This run uses the ASAP7 PDK with modified .lib files. The gates' delay, capacitance and power values were changed, so the results differ from those of the original ASAP7. The other PDK files (.lef, .gds, wire RC) are unchanged.

File: src/rtl/data_sync_pkg.sv
// ---------------------------------------------------------------------------
// data_sync_pkg
// Shared constants for the data_sync clock-domain-crossing slice. The
// interface and the top level take their parameter defaults from here, so
// widths and chain depth stay consistent across the slice.
// Ports: none (package only).
// ---------------------------------------------------------------------------
`timescale 1ns/1ps
package data_sync_pkg;

  // Default depth of the enable synchronizer chain. Two flops is the
  // minimum that gives a metastable first stage a full cycle to settle.
  localparam int DEFAULT_STAGES_NUM = 2;

  // Default width of the data bus crossing the domain boundary.
  localparam int DEFAULT_BUS_WIDTH = 8;

endpackage

File: src/rtl/data_sync_if.sv
// ---------------------------------------------------------------------------
// data_sync_if
// Groups the crossing bus signals. The source side (master) drives the raw
// bus and its enable level; the receiving side (slave) returns the captured
// bus and the one-cycle capture strobe.
// Signals:
//   async_bus     source-domain data, held stable while async_bus_en is high
//   async_bus_en  source-domain data-valid level, asynchronous to CLK
//   sync_bus      captured data in the CLK domain
//   en_pulse      one-cycle strobe marking a fresh capture on sync_bus
// ---------------------------------------------------------------------------
`timescale 1ns/1ps
interface data_sync_if
  import data_sync_pkg::*;
#(
  parameter int BUS_WIDTH = DEFAULT_BUS_WIDTH
);

  logic [BUS_WIDTH-1:0] async_bus;
  logic                 async_bus_en;
  logic [BUS_WIDTH-1:0] sync_bus;
  logic                 en_pulse;

  // Source / stimulus side of the crossing.
  modport master (
    output async_bus,
    output async_bus_en,
    input  sync_bus,
    input  en_pulse
  );

  // Receiving side, implemented by data_sync.
  modport slave (
    input  async_bus,
    input  async_bus_en,
    output sync_bus,
    output en_pulse
  );

endinterface

File: src/rtl/data_sync_bit_sync.sv
// ---------------------------------------------------------------------------
// bit_sync
// Generic single-bit N-stage synchronizer. The input is sampled by the first
// flop and shifted through the chain; the last flop is the safe,
// CLK-domain version of d.
// Ports:
//   CLK  destination clock, rising-edge active
//   RST  synchronous active-high reset, clears the whole chain
//   d    asynchronous single-bit input
//   q    synchronized output (last stage of the chain)
// NUM_STAGES must be 2 or more.
// ---------------------------------------------------------------------------
`timescale 1ns/1ps
module bit_sync #(
  parameter int NUM_STAGES = 2
) (
  input  logic CLK,
  input  logic RST,
  input  logic d,
  output logic q
);

  logic [NUM_STAGES-1:0] r_stages;

  // Shift chain: bit 0 is the only flop that sees the asynchronous input,
  // every later bit copies its predecessor so metastability has
  // NUM_STAGES-1 full cycles to resolve before reaching q.
  always_ff @(posedge CLK) begin
    if (RST) begin
      r_stages <= '0;
    end else begin
      r_stages <= {r_stages[NUM_STAGES-2:0], d};
    end
  end

  assign q = r_stages[NUM_STAGES-1];

endmodule

File: src/rtl/data_sync.sv
// ---------------------------------------------------------------------------
// data_sync
// Receiving side of a bus clock-domain crossing. Only the enable level is
// synchronized; a rising edge on the synchronized enable produces a
// one-cycle en_pulse and, in the same cycle, captures async_bus into
// sync_bus. The bus itself is never synchronized: the source guarantees it
// is stable while the enable is high, and it is sampled only at capture.
// Ports:
//   CLK  destination clock, rising-edge active
//   RST  synchronous active-high reset, clears chain, pulse and outputs
//   bus  data_sync_if slave modport (async_bus, async_bus_en in;
//        sync_bus, en_pulse out)
// ---------------------------------------------------------------------------
`timescale 1ns/1ps
module data_sync
  import data_sync_pkg::*;
#(
  parameter int STAGES_NUM = DEFAULT_STAGES_NUM,
  parameter int BUS_WIDTH  = DEFAULT_BUS_WIDTH
) (
  input  logic         CLK,
  input  logic         RST,
  data_sync_if.slave   bus
);

  logic                 w_syncEn;
  logic                 w_pulse;
  logic                 r_pulseFf;
  logic                 r_enPulse;
  logic [BUS_WIDTH-1:0] r_syncBus;

  // Bring the source enable level into the CLK domain.
  bit_sync #(
    .NUM_STAGES (STAGES_NUM)
  ) u_enSync (
    .CLK (CLK),
    .RST (RST),
    .d   (bus.async_bus_en),
    .q   (w_syncEn)
  );

  // Remember the previous synchronized enable so a held-high level yields
  // only one pulse; a falling edge gives nothing.
  always_ff @(posedge CLK) begin
    if (RST) begin
      r_pulseFf <= 1'b0;
    end else begin
      r_pulseFf <= w_syncEn;
    end
  end

  assign w_pulse = w_syncEn & ~r_pulseFf;

  // Output stage: the strobe is registered, and the bus is captured in the
  // same edge so en_pulse and the new sync_bus value appear together.
  // Between captures sync_bus simply holds.
  always_ff @(posedge CLK) begin
    if (RST) begin
      r_enPulse <= 1'b0;
      r_syncBus <= '0;
    end else begin
      r_enPulse <= w_pulse;
      if (w_pulse) begin
        r_syncBus <= bus.async_bus;
      end
    end
  end

  assign bus.en_pulse = r_enPulse;
  assign bus.sync_bus = r_syncBus;

endmodule

File: src/flat_wrapper.sv
// flat-port wrapper written by rule: the top's interface ports become plain ports
module data_sync_flat import data_sync_pkg::*;
#(
  parameter int STAGES_NUM = DEFAULT_STAGES_NUM,
  parameter int BUS_WIDTH  = DEFAULT_BUS_WIDTH
)
  (CLK, RST, bus_async_bus, bus_async_bus_en, bus_sync_bus, bus_en_pulse);
  data_sync_if #(.BUS_WIDTH(BUS_WIDTH)) bus_i ();
  input  logic CLK;
  input  logic RST;
  input wire logic [$bits(bus_i.async_bus)-1:0] bus_async_bus;
  input wire logic [$bits(bus_i.async_bus_en)-1:0] bus_async_bus_en;
  output wire logic [$bits(bus_i.sync_bus)-1:0] bus_sync_bus;
  output wire logic [$bits(bus_i.en_pulse)-1:0] bus_en_pulse;
  assign bus_i.async_bus = bus_async_bus;
  assign bus_i.async_bus_en = bus_async_bus_en;
  assign bus_sync_bus = bus_i.sync_bus;
  assign bus_en_pulse = bus_i.en_pulse;
  data_sync #(.STAGES_NUM(STAGES_NUM), .BUS_WIDTH(BUS_WIDTH)) u_core (.CLK(CLK), .RST(RST), .bus(bus_i));
endmodule
File: config.mk
export PLATFORM = asap7
export DESIGN_NAME = data_sync_flat
export DESIGN_NICKNAME = d
export VERILOG_FILES = /design/src/rtl/data_sync_pkg.sv /design/src/rtl/data_sync_if.sv /design/src/rtl/data_sync_bit_sync.sv /design/src/rtl/data_sync.sv /design/src/flat_wrapper.sv
export SDC_FILE = /design/constraint.sdc
export NUM_CORES = 1
export LEC_CHECK = 0
export BUFFER_PORTS_ARGS = -buffer_cell BUFx2_ASAP7_75t_R
export CAP_MARGIN = 25
export CORE_AREA = 1.5 1.5 5.6 5.8
export CORNER = TC
export DETAILED_ROUTE_END_ITERATION = 7
export DIE_AREA = 0 0 7.1 7.3
export PLACE_DENSITY = 0.7
export SLEW_MARGIN = 20
export SYNTH_ARGS = -nofsm -noshare
export SYNTH_HDL_FRONTEND = slang
export SYNTH_SLANG_ARGS = --single-unit
export TC_NLDM_LIB_FILES = /design/modified/asap7sc7p5t_AO_RVT_TT_nldm_211120.lib /design/modified/asap7sc7p5t_INVBUF_RVT_TT_nldm_220122.lib /design/modified/asap7sc7p5t_OA_RVT_TT_nldm_211120.lib /design/modified/asap7sc7p5t_SIMPLE_RVT_TT_nldm_211120.lib /design/modified/asap7sc7p5t_SEQ_RVT_TT_nldm_220123.lib
File: constraint.sdc
# times in ps, capacitances in fF
create_clock -name CLK -period 395 [get_ports CLK]
set_clock_uncertainty 10 [all_clocks]
set_input_delay 19.75 -clock CLK [delete_from_list [all_inputs] [get_ports CLK]]
set_output_delay 19.75 -clock CLK [all_outputs]
set_load 5 [all_outputs]
File: asap7_excerpts/config.mk
# Some lines of asap7/config.mk
# The design's config.mk overrides what is set with ?=.
export DONT_USE_CELLS          = *x1p*_ASAP7* *xp*_ASAP7*
export DONT_USE_CELLS          += SDF* ICG*
export MIN_ROUTING_LAYER       ?= M2
export MIN_CLK_ROUTING_LAYER   ?= M4
export MAX_ROUTING_LAYER       ?= M7
File: asap7_excerpts/tech.lef
# Some lines of asap7/lef/asap7_tech_1x_201209.lef
LAYER M2
  TYPE ROUTING ;
  DIRECTION HORIZONTAL ;
  WIDTH 0.018 ;
  PITCH 0.045 0.036 ;
END M2
LAYER M3
  TYPE ROUTING ;
  DIRECTION VERTICAL ;
  PITCH 0.036 ;
  WIDTH 0.018 ;
END M3
LAYER M4
  TYPE ROUTING ;
  DIRECTION HORIZONTAL ;
  PITCH 0.048 ;
  WIDTH 0.024 ;
END M4
LAYER M5
  TYPE ROUTING ;
  DIRECTION VERTICAL ;
  PITCH 0.048 ;
  WIDTH 0.024 ;
END M5
LAYER M6
  TYPE ROUTING ;
  DIRECTION HORIZONTAL ;
  PITCH 0.064 ;
  WIDTH 0.032 ;
END M6
LAYER M7
  TYPE ROUTING ;
  DIRECTION VERTICAL ;
  PITCH 0.064 ;
  WIDTH 0.032 ;
  TYPE ROUTING ;
  DIRECTION VERTICAL ;
END M7
# Some lines of asap7/lef/asap7sc7p5t_28_R_1x_220121a.lef
SITE asap7sc7p5t
  CLASS CORE ;
  SIZE 0.054 BY 0.270 ;
END asap7sc7p5t
File: asap7_excerpts/setRC.tcl
# Some lines of asap7/setRC.tcl
# kohm/um and fF/um, for estimates until the routed wires are extracted.
set_layer_rc -layer M2 -resistance 4.62311E-02 -capacitance 1.84542E-01
set_layer_rc -layer M3 -resistance 3.63251E-02 -capacitance 1.53955E-01
set_layer_rc -layer M4 -resistance 2.03083E-02 -capacitance 1.89434E-01
set_layer_rc -layer M5 -resistance 1.93005E-02 -capacitance 1.71593E-01
set_layer_rc -layer M6 -resistance 1.18619E-02 -capacitance 1.76146E-01
set_layer_rc -layer M7 -resistance 1.25311E-02 -capacitance 1.47030E-01
set_wire_rc -signal -resistance 3.23151E-02 -capacitance 1.73323E-01
set_wire_rc -clock -resistance 5.13971E-02 -capacitance 1.44549E-01
File: asap7_excerpts/modified/cells.lib
/* modified .lib (not the original values) */
/* An excerpt, not the whole library; the values are the modified ones that the flow read. It holds,
   for a selection of cell families, the type with the most instances after synthesis of the first
   run. It also covers part of the worst setup path after layout of the first run. Delay tables are
   given for some arcs of that path, cut to the rows and columns near its slews and loads. The other
   tables are samples, cut to their first index points. All files have the units and conditions of
   the first. Other cells, attributes and tables are omitted. */
/* /design/modified/asap7sc7p5t_INVBUF_RVT_TT_nldm_220122.lib (modified) */
library (asap7sc7p5t_INVBUF_RVT_TT_nldm_211120) {
  delay_model : table_lookup;
  capacitive_load_unit (1,ff);
  leakage_power_unit : "1pW";
  time_unit : "1ps";
  voltage_unit : "1V";
  input_threshold_pct_fall : 50;
  input_threshold_pct_rise : 50;
  nom_voltage : 0.7;
  output_threshold_pct_fall : 50;
  output_threshold_pct_rise : 50;
  slew_lower_threshold_pct_fall : 10;
  slew_lower_threshold_pct_rise : 10;
  slew_upper_threshold_pct_fall : 90;
  slew_upper_threshold_pct_rise : 90;
  lu_table_template (delay_template_7x7_x1) {
    variable_1 : input_net_transition;
    variable_2 : total_output_net_capacitance;
  }
  cell (BUFx6f_ASAP7_75t_R) {
    area : 0.1458;
    leakage_power () {
      value : 306.954;
    }
    pin (Y) {
      direction : output;
      function : "A";
      timing () {
        related_pin : "A";
        timing_sense : positive_unate;
        timing_type : combinational;
        cell_rise (delay_template_7x7_x1) {
          index_1 ("5, 10, 20");
          index_2 ("2.88, 5.76, 11.52");
          values ( \
            "16.4516, 19.1636, 23.9264", \
            "18.3903, 21.0968, 25.8664", \
            "22.0926, 24.7881, 29.5379" \
          );
        }
      }
    }
    pin (A) {
      direction : input;
      capacitance : 1.44344;
    }
  }
  cell (INVx1_ASAP7_75t_R) {
    area : 0.04374;
    leakage_power () {
      value : 64.9717;
    }
    pin (Y) {
      direction : output;
      function : "!A";
    }
    pin (A) {
      direction : input;
      capacitance : 0.663323;
    }
  }
  cell (INVx2_ASAP7_75t_R) {
    area : 0.05832;
    pin (Y) {
      direction : output;
      function : "!A";
      timing () {
        related_pin : "A";
        timing_sense : negative_unate;
        timing_type : combinational;
        cell_rise (delay_template_7x7_x1) {
          index_1 ("20, 40, 80");
          index_2 ("1.44, 2.88, 5.76, 11.52");
          values ( \
            "12.7313, 17.0421, 23.8976, 36.9298", \
            "17.0992, 23.096, 31.9829, 45.5402", \
            "23.0286, 31.329, 43.8153, 61.9493" \
          );
        }
      }
    }
    pin (A) {
      direction : input;
      capacitance : 1.27631;
    }
  }
}
/* /design/modified/asap7sc7p5t_OA_RVT_TT_nldm_211120.lib (modified) */
library (asap7sc7p5t_OA_RVT_TT_nldm_211120) {
  lu_table_template (delay_template_7x7_x1) {
    variable_1 : input_net_transition;
    variable_2 : total_output_net_capacitance;
  }
  power_lut_template (power_template_7x7_x1) {
    variable_1 : input_transition_time;
    variable_2 : total_output_net_capacitance;
  }
  cell (OA211x2_ASAP7_75t_R) {
    area : 0.11664;
    leakage_power () {
      value : 153.693;
    }
    pin (Y) {
      direction : output;
      function : "(A1 * B * C) + (A2 * B * C)";
      timing () {
        related_pin : "A2";
        timing_sense : positive_unate;
        timing_type : combinational;
        cell_rise (delay_template_7x7_x1) {
          index_1 ("20, 40");
          index_2 ("1.44, 2.88");
          values ( \
            "26.9915, 30.7436", \
            "32.0474, 35.7491" \
          );
        }
      }
      internal_power () {
        related_pin : "C";
        when : "(!A1 * A2 * B)";
        rise_power (power_template_7x7_x1) {
          index_1 ("5, 10");
          index_2 ("1.44, 2.88, 5.76");
          values ( \
            "0.114944, 0.11872, 0.123544", \
            "0.11374, 0.117601, 0.122756" \
          );
        }
      }
    }
    pin (A1) {
      direction : input;
      capacitance : 0.507616;
    }
    pin (A2) {
      direction : input;
      capacitance : 0.537584;
    }
    pin (B) {
      direction : input;
      capacitance : 0.409564;
    }
    pin (C) {
      direction : input;
      capacitance : 0.420632;
    }
  }
}
/* /design/modified/asap7sc7p5t_SIMPLE_RVT_TT_nldm_211120.lib (modified) */
library (asap7sc7p5t_SIMPLE_RVT_TT_nldm_211120) {
  lu_table_template (delay_template_7x7_x1) {
    variable_1 : input_net_transition;
    variable_2 : total_output_net_capacitance;
  }
  power_lut_template (power_template_7x7_x1) {
    variable_1 : input_transition_time;
    variable_2 : total_output_net_capacitance;
  }
  cell (AND2x4_ASAP7_75t_R) {
    area : 0.1458;
    pin (Y) {
      direction : output;
      function : "(A * B)";
      timing () {
        related_pin : "B";
        timing_sense : positive_unate;
        timing_type : combinational;
        cell_rise (delay_template_7x7_x1) {
          index_1 ("20, 40");
          index_2 ("2.88, 5.76, 11.52");
          values ( \
            "33.8968, 39.0749, 48.1815", \
            "40.9953, 46.303, 55.5556" \
          );
        }
      }
    }
    pin (A) {
      direction : input;
      capacitance : 1.55469;
    }
    pin (B) {
      direction : input;
      capacitance : 1.49935;
    }
  }
  cell (AND3x1_ASAP7_75t_R) {
    area : 0.08748;
    leakage_power () {
      value : 84.6384;
    }
    pin (Y) {
      direction : output;
      function : "(A * B * C)";
    }
    pin (A) {
      direction : input;
      capacitance : 0.896428;
    }
    pin (B) {
      direction : input;
      capacitance : 0.840583;
    }
    pin (C) {
      direction : input;
      capacitance : 0.839481;
    }
  }
  cell (NOR2x1_ASAP7_75t_R) {
    area : 0.08748;
    leakage_power () {
      value : 68.1121;
    }
    pin (Y) {
      direction : output;
      function : "(!A * !B)";
      timing () {
        related_pin : "A";
        timing_sense : negative_unate;
        timing_type : combinational;
        cell_rise (delay_template_7x7_x1) {
          index_1 ("5, 10");
          index_2 ("0.72, 1.44, 2.88");
          values ( \
            "15.1937, 19.7867, 28.835", \
            "17.6552, 22.2845, 31.3798" \
          );
        }
      }
    }
    pin (A) {
      direction : input;
      capacitance : 1.49203;
    }
    pin (B) {
      direction : input;
      capacitance : 1.5156;
    }
  }
  cell (OR3x1_ASAP7_75t_R) {
    area : 0.08748;
    leakage_power () {
      value : 144.228;
    }
    pin (Y) {
      direction : output;
      function : "(A) + (B) + (C)";
      timing () {
        related_pin : "A";
        timing_sense : positive_unate;
        timing_type : combinational;
        cell_rise (delay_template_7x7_x1) {
          index_1 ("5, 10, 20");
          index_2 ("0.72, 1.44");
          values ( \
            "22.8841, 28.1478", \
            "25.7663, 31.02", \
            "30.7113, 35.9778" \
          );
        }
      }
      internal_power () {
        related_pin : "C";
        rise_power (power_template_7x7_x1) {
          index_1 ("5, 10");
          index_2 ("0.72, 1.44, 2.88");
          values ( \
            "0.0705168, 0.0734672, 0.0760127", \
            "0.0679169, 0.0708124, 0.0738198" \
          );
        }
      }
    }
    pin (A) {
      direction : input;
      capacitance : 0.745301;
    }
    pin (B) {
      direction : input;
      capacitance : 0.696858;
    }
    pin (C) {
      direction : input;
      capacitance : 0.697218;
    }
  }
}
/* /design/modified/asap7sc7p5t_SEQ_RVT_TT_nldm_220123.lib (modified) */
library (asap7sc7p5t_SEQ_RVT_TT_nldm_220123) {
  lu_table_template (delay_template_7x7) {
    variable_1 : input_net_transition;
    variable_2 : total_output_net_capacitance;
  }
  power_lut_template (passive_power_template_7x1) {
    variable_1 : input_transition_time;
  }
  cell (DFFHQNx1_ASAP7_75t_R) {
    area : 0.2916;
    leakage_power () {
      value : 238.926;
    }
    pin (QN) {
      direction : output;
      function : "IQN";
      timing () {
        related_pin : "CLK";
        timing_sense : non_unate;
        timing_type : rising_edge;
        cell_fall (delay_template_7x7) {
          index_1 ("20, 40");
          index_2 ("5.76, 11.52, 23.04");
          values ( \
            "70.2734, 89.2564, 124.367", \
            "75.4529, 94.45, 129.551" \
          );
        }
      }
    }
    pin (CLK) {
      direction : input;
      capacitance : 0.707357;
      internal_power () {
        when : "(!D * !QN)";
        fall_power (passive_power_template_7x1) {
          index_1 ("5, 10");
          values ( \
            "0.321349, 0.319427" \
          );
        }
      }
    }
    pin (D) {
      direction : input;
      capacitance : 0.832645;
    }
    ff (IQN,IQNN) {
      clocked_on : "CLK";
      next_state : "!D";
    }
  }
}
Results with the modified .lib:
== Cells and area after synthesis of the first run, for the excerpt's cell types ==
{| class="wikitable"
|+ Instances and area
! cell type !! number !! total area (um^2)
|-
| DFFHQNx1 || 12 || 3.499
|-
| INVx1 || 10 || 0.437
|-
| OA211x2 || 7 || 0.816
|-
| OR3x1 || 7 || 0.612
|-
| AND3x1 || 2 || 0.175
|-
| NOR2x1 || 2 || 0.175
|-
| AND2x4 || 1 || 0.146
|-
| BUFx6f || 1 || 0.146
|-
| INVx2 || 1 || 0.058
|-
| types not in the excerpt (3) || 4 || 0.394
|-
| total || 47 || 6.459
|}

== Worst setup path after layout of the first run, arc by arc ==
Extracted parasitics: loads include the wires, and delays are computed at the effective capacitance, not at the whole load.

* Path kind: reg2reg
* Launch clock arrival: 49.1 ps

{| class="wikitable"
|+ Arcs
! cell type !! timing arc !! transitions !! wire delay to the input (ps) !! input slew (ps) !! output load (fF) !! arc delay (ps)
|-
| DFFHQNx1 || CLK -> QN || rise -> fall || 0.0 || 29.8 || 9.27 || 83.9
|-
| INVx2 || A -> Y || fall -> rise || 0.7 || 73.2 || 3.33 || 31.7
|-
| AND2x4 || B -> Y || rise -> rise || 0.2 || 37.5 || 4.86 || 43.5
|-
| OA211x2 || A2 -> Y || rise -> rise || 0.7 || 25.1 || 1.09 || 27.4
|}

* Data arrival time: 237.3 ps
* Data required time: 424.1 ps
* Setup slack: 186.8 ps

Results with the modified .lib:
==> run metrics, run 1 <==
status=finished, final reports clean; # port buffers=19; post-synthesis adder-cell area fraction=0%; worst setup margin=186.9 ps; post-synthesis xor/xnor area fraction=0%; Pre-antenna DRT Iters=2; Vias=455; Simple-Gate Fraction of Synth Area=18.51%; Synth cell types=12; area grow syn2layout=39.50%; Sink Count=12; Post-Synthesis Net Count=58; Cell Area, Placed=8.573 µm²; Setup Viol. Count Final=0; placed cells=95; CTS Hold Bufs=2; post-route insts no fill=101; r2r startpoint=u_core.u_enSync.r_stages[1]; DIE AREA=51.83 µm²; Ant. Diodes=0; max cap viols=0; worst hold slack=5.152 ps; overall power=0.05018 mW; Hold Path Stages=3; Core Region=16.40 µm²; DIE HEIGHT=7.300 µm; H-Tree Depth=1; crit path capture type=register; Yosys warning count=1; Final HPWL DP=96.50 µm; Tcrit/Tclk final=52.70%; mean routed wirelength per cell=1.218 µm; CP max-delay cell=DFFHQNx1; Final Net Count=84; Critical Path Max Stage Delay=84 ps; largest net degree at the start of global routing=11; relative slew slack=73.39%; FP Rows=15; final period demand of the worst path=208.2 ps; die width=7.100 µm; Required @ worst endpoint=424 ps; hold crit path type=in2reg; Routed WL=123 µm; Slew Limit Fails=0; Clk pin slew, worst setup/hold paths=30 ps; gr usage total=3.173%; DR iter-0 viols=7; main combinational cell family by area after synthesis=simple AND/OR/NAND/NOR gates; Worst EP arrival=237 ps; register area share after synthesis=54.18%; post_cts resized=0; Least-Margin Pin Slew=85.15 ps; # DRC=0; Lkg Pwr=7.791 nW; Setup Buffers After CTS=0; reg2reg end=u_core.bus.sync_bus[4]; vias per cell=4.505; #FFs+latches synth=12; cell chain of the critical path=INVx2, AND2x4, OA211x2; Clock Path Buffers=2; CTS buffer count=3; RePlAce Congestion=0.4776; r2r setup slk=187 ps; fin util=54.93%; Avg Inst Size Synth=0.1374 µm²; critical path fanouts, max=10; pre-CTS setup slack=188.3 ps; WHS Endpoint=u_core.bus.sync_bus[3]; Initial Util=39.38%; GR Overflow Total=0; CTS tree=built; CP Launch Type=register; clock root cell=BUFx2; Post-Synthesis Cells=47; Post-Syn Area=6.459 µm²; Setup CP Type=reg2reg; vias in the first global route=475; share of layout cells above drive strength 1=53.52%; r2r worst-path depth=3; RSZ-0062 raised after global routing=false; post-route cell area=9.010 µm²; Fmax achieved=4804 MHz; IR drop worst, VDD=0.001451 V; post-route ant nets=0; pwr dens=5569 mW/mm²; worst skew pair latency=49 ps; Final TNS setup=0 ps; first-pass GRT wire length=194 µm; Final Hold Vio Count=0; Hold Path Origin=bus_async_bus[3]; post-synthesis compound-gate area fraction=15.80%; # IOs=20
[synth_stat cells, drive strengths merged]
cell    count  area, µm²
DFFHQN     12      3.499
INV        12     0.5978
OA211       7     0.8165
OR3         7     0.6124
AND2        2     0.2333
AND3        2     0.1750
NOR2        2     0.1750
OA21        2     0.2041
BUF         1     0.1458
[worst max path at each step]
stage | start | to | slack (ps) | cells past startpoint
2_1_floorplan | u_core.r_pulseFf | u_core.bus.sync_bus[4] | 204 | 3
6_report | u_core.u_enSync.r_stages[1] | u_core.bus.sync_bus[4] | 187 | 3
3_5_place_dp | u_core.u_enSync.r_stages[1] | u_core.bus.sync_bus[4] | 188 | 3
5_1_grt | u_core.u_enSync.r_stages[1] | u_core.bus.sync_bus[4] | 183 | 3
4_1_cts | u_core.u_enSync.r_stages[1] | u_core.bus.sync_bus[4] | 187 | 3
3_3_place_gp | u_core.u_enSync.r_stages[1] | u_core.bus.sync_bus[4] | 190 | 3
[area by class of cell]
class	count	area [µm²]
inverters	12	0.5978
flip-flops and latches	12	3.499
clock buffers	3	0.2187
well taps	30	0.8748
fillers	99	7.392
multi-input cells	22	2.216
repair buffers	22	1.604
[power by group]
part | internal [mW] | switching, mW | leakage, nW
clock network | 0.00457 | 0.0146 | 0.153
registers | 0.0211 | 0.00110 | 2.78
logic | 0.00307 | 0.00571 | 4.85
total | 0.0287 | 0.0215 | 7.79
[registers in the layout (all words and copies together) (netlist names)]
name and count:
u_core.r_pulseFf 1, u_core.bus.en_pulse 1, u_core.u_enSync.r_stages 2, u_core.bus.sync_bus 8
[worst max-delay path, delay by kind of cell (launching register included)]
kind,cells,cell delay [ps]
flip-flops,1,84
AND/OR/NAND/NOR,1,44
buffers and inverters,1,32
AO/OA/AOI/OAI,1,27
[per-layer routing]
layer	part of all wire, %	track usage (%)	routed length (µm)	up-vias
M1	-	-	-	201
M2	46	6.408	56	215
M3	33	4.414	41	28
M4	12	2.758	15	11
M5	7.3	2.460	9	0
M6	0	0	0	0
M7	0	0	0	-
[placed cells by master (no fill, tap or decap)]
master,n
AND2x2,1
AND2x4,1
AND3x1,2
BUFx2,25
DFFHQNx1,12
INVx1,10
INVx2,1
INVx5,1
NOR2x1,2
OA211x2,7
OA21x2,2
OR3x1,7
[cell families (layout without fill, tap and decap cells)]
group                  after synthesis  count (layout)
flip-flops                          12              12
buffers and inverters               13              37
AO/OA/AOI/OAI                        9               9
AND/OR/NAND/NOR                     13              13
Power figures use the tool's default switching activity.
==> inputs of run 2 (changes only) <==
--- a/config.mk
+++ b/config.mk
@@ -11,7 +11,7 @@
 export CORNER = TC
 export DETAILED_ROUTE_END_ITERATION = 7
 export DIE_AREA = 0 0 7.1 7.3
-export PLACE_DENSITY = 0.7
+export PLACE_DENSITY = 0.73
 export SLEW_MARGIN = 20
 export SYNTH_ARGS = -nofsm -noshare
 export SYNTH_HDL_FRONTEND = slang
==> constraint.sdc (replaced) <==
# times in ps, capacitances in fF
create_clock -name CLK -period 190 [get_ports CLK]
set_clock_uncertainty 10 [all_clocks]
set_input_delay 9.5 -clock CLK [delete_from_list [all_inputs] [get_ports CLK]]
set_output_delay 9.5 -clock CLK [all_outputs]
set_load 5 [all_outputs]
Results with the modified .lib:
==> run metrics, run 2 (synthesis results as in run 1) <==
worst skew pair latency=51 ps (was 49 ps); Final HPWL DP=95.30 µm (was 96.50 µm); Hold Path Origin=RST (was bus_async_bus[3]); Initial Util=39.38% (unchanged); most common cell after layout, fill and taps aside=BUFx2 (unchanged); Clk pin slew, worst setup/hold paths=35 ps (was 30 ps); violated checks=setup timing; # DRC=0 (unchanged); Tcrit/Tclk final=101.9% (was 52.70%); Fillers=95 (was 99); pre-CTS setup slack=2.388 ps (was 188.3 ps); sw power=0.04915 mW (was 0.02145 mW); first-pass GRT wire length=200 µm (was 194 µm); M3 wire length=46 µm (was 41 µm); pwr dens=11,970 mW/mm² (was 5569 mW/mm²); DIE HEIGHT=7.300 µm (unchanged); Sw Share=41.68% (was 42.75%); FP Rows=15 (unchanged); overall power=0.1179 mW (was 0.05018 mW); status=finished with violations (was finished, final reports clean); Pre-antenna DRT Iters=3 (was 2); # IOs=20 (unchanged); Vias=509 (was 455); worst setup margin=-3.598 ps (was 186.9 ps); post-route insts no fill=109 (was 101); hold crit path type=in2reg (unchanged); Cell Area, Placed=8.967 µm² (was 8.573 µm²); placed cells=98 (was 95); max layer used=M5 (unchanged); post-route cell area=9.856 µm² (was 9.010 µm²); Ant. Diodes=0 (unchanged); largest net degree at the start of global routing=11 (unchanged); cell chain of the critical path=BUFx3, OR3x1, OA211x2 (was INVx2, AND2x4, OA211x2); Hold Path Stages=4 (was 3); relative slew slack=77.81% (was 73.39%); M4 WL=18 µm (was 15 µm); CTS tree=built (unchanged); IR drop worst, VDD=0.002643 V (was 0.001451 V); Critical Path Max Stage Delay=65 ps (was 84 ps); # port buffers=19 (unchanged); RSZ-0062 raised after global routing=true (was false); Least-Margin Pin Slew=71.02 ps (was 85.15 ps); max reg flops=8 (unchanged); Clock Path Buffers=2 (unchanged); Final Hold Vio Count=0 (unchanged); M2 wire length=53 µm (was 56 µm); Setup Viol. Count Final=1 (was 0); Sink Count=12 (unchanged); Required @ worst endpoint=229 ps (was 424 ps); CP max-delay cell=DFFHQNx1 (unchanged); mean routed wirelength per cell=1.147 µm (was 1.218 µm); CP Launch Type=register (unchanged); r2r worst-path depth=3 (unchanged); WHS Endpoint=u_core.u_enSync.r_stages[1] (was u_core.bus.sync_bus[3]); r2r startpoint=u_core.u_enSync.r_stages[1] (unchanged); Core Region=16.40 µm² (unchanged); RePlAce Congestion=0.4922 (was 0.4776); Fmax achieved=5165 MHz (was 4804 MHz); GR Overflow Total=0 (unchanged); vias in the first global route=490 (was 475); clock root cell=BUFx2 (unchanged); post_cts resized=0 (unchanged); vias per cell=4.670 (was 4.505); Routed WL=125 µm (was 123 µm); DR iter-0 viols=6 (was 7); post-route ant nets=0 (unchanged); commonest non-fill, non-tap cells in the layout=BUFx2, DFFHQNx1, INVx1 (unchanged); gr usage total=3.244% (was 3.173%); reg2reg end=u_core.bus.sync_bus[0] (was u_core.bus.sync_bus[4]); r2r setup slk=-4 ps (was 187 ps); worst hold slack=6.530 ps (was 5.152 ps); share of layout cells above drive strength 1=59.49% (was 53.52%); crit path capture type=register (unchanged); P_int=0.06877 mW (was 0.02872 mW); max cap viols=0 (unchanged); Combinational Power Share=17.6% (was 17.5%); Clk pwr share=43.9% (was 38.3%); final period demand of the worst path=193.6 ps (was 208.2 ps); Worst EP arrival=233 ps (was 237 ps); critical path fanouts, max=4 (was 10); Slew Limit Fails=0 (unchanged); Lkg Pwr=8.962 nW (was 7.791 nW); Reg power frac=38.5% (was 44.2%); DIE AREA=51.83 µm² (unchanged); H-Tree Depth=1 (unchanged); Setup CP Type=reg2reg (unchanged); Final Net Count=91 (was 84); CTS buffer count=3 (unchanged); die width=7.100 µm (unchanged); area grow syn2layout=52.59% (was 39.50%)
[run 2: cell types whose count changed in the layout (fill, tap and decap cells not counted)]
cell,delta
DFFHQNx2,+1
BUFx3,+2
DFFHQNx1,-1
BUFx6f,+3
BUFx2,+3
[run 2: power by group through the flow]
stage	Combinational (mW)	Clock, mW	Sequential, mW
final	0.0208	0.0517	0.0454
after global routing	0.0219	0.0546	0.0455
after CTS	0.0208	0.0524	0.0454
after detailed placement	0.0194	0	0.0472
after global placement	0.0193	0	0.0472
after floorplan	0.0129	0	0.0471
[run 2: area by class of cell]
cell class,count,area [µm²],area share [%]
flip-flops and latches,12,3.514,35.65
clock buffers,4,0.3645,3.698
inverters,12,0.5978,6.065
well taps,30,0.8748,8.876
repair buffers,29,2.289,23.22
multi-input cells,22,2.216,22.49
[run 2: how the worst max path moves through the flow]
| stage | from | endpoint | slack (ps) | cells after the start |
|---|---|---|---|---|
| 2_1_floorplan | u_core.r_pulseFf | u_core.bus.sync_bus[4] | 8 | 3 |
| 3_3_place_gp | u_core.u_enSync.r_stages[1] | u_core.bus.sync_bus[0] | 3 | 3 |
| 3_5_place_dp | u_core.u_enSync.r_stages[1] | u_core.bus.sync_bus[0] | 2 | 3 |
| 4_1_cts | u_core.u_enSync.r_stages[1] | u_core.bus.sync_bus[0] | -4 | 3 |
| 5_1_grt | u_core.u_enSync.r_stages[1] | u_core.bus.sync_bus[0] | -7 | 3 |
| 6_report | u_core.u_enSync.r_stages[1] | u_core.bus.sync_bus[0] | -4 | 3 |
[run 2: stage by stage]
stage | TNS, ps | utilization, %
after detailed placement | 0 | 54.67
after global routing | -13.57 | 60.09
after floorplan | 0 | -
after global placement | 0 | 54.67
final | -3.598 | 60.09
after CTS | -3.934 | 59.56
[run 2: metal layers]
metal / GRT usage, % / vias to the layer above
M1: - / 216
M2: 6.615 / 252
M3: 4.792 / 32
M4: 2.839 / 9
M5: 2.036 / 0
M6: 0 / 0
M7: 0 / -
[run 2: timing repair]
| action | CTS | global route |
|---|---|---|
| hold endpoints to repair | 4 | 0 |
| setup buffers | 0 | 1 |
| pin swaps | 0 | 5 |
| cloned | 0 | 0 |
| hold buffers | 6 | 0 |
| endpoints found under the setup margin | 1 | 7 |
[run 2: worst max-delay path: cells and delay by family (launching register included)]
kind                   cells  cell delay, ps
AND/OR/NAND/NOR            1              49
AO/OA/AOI/OAI              1              34
buffers and inverters      1              33
flip-flops                 1              65
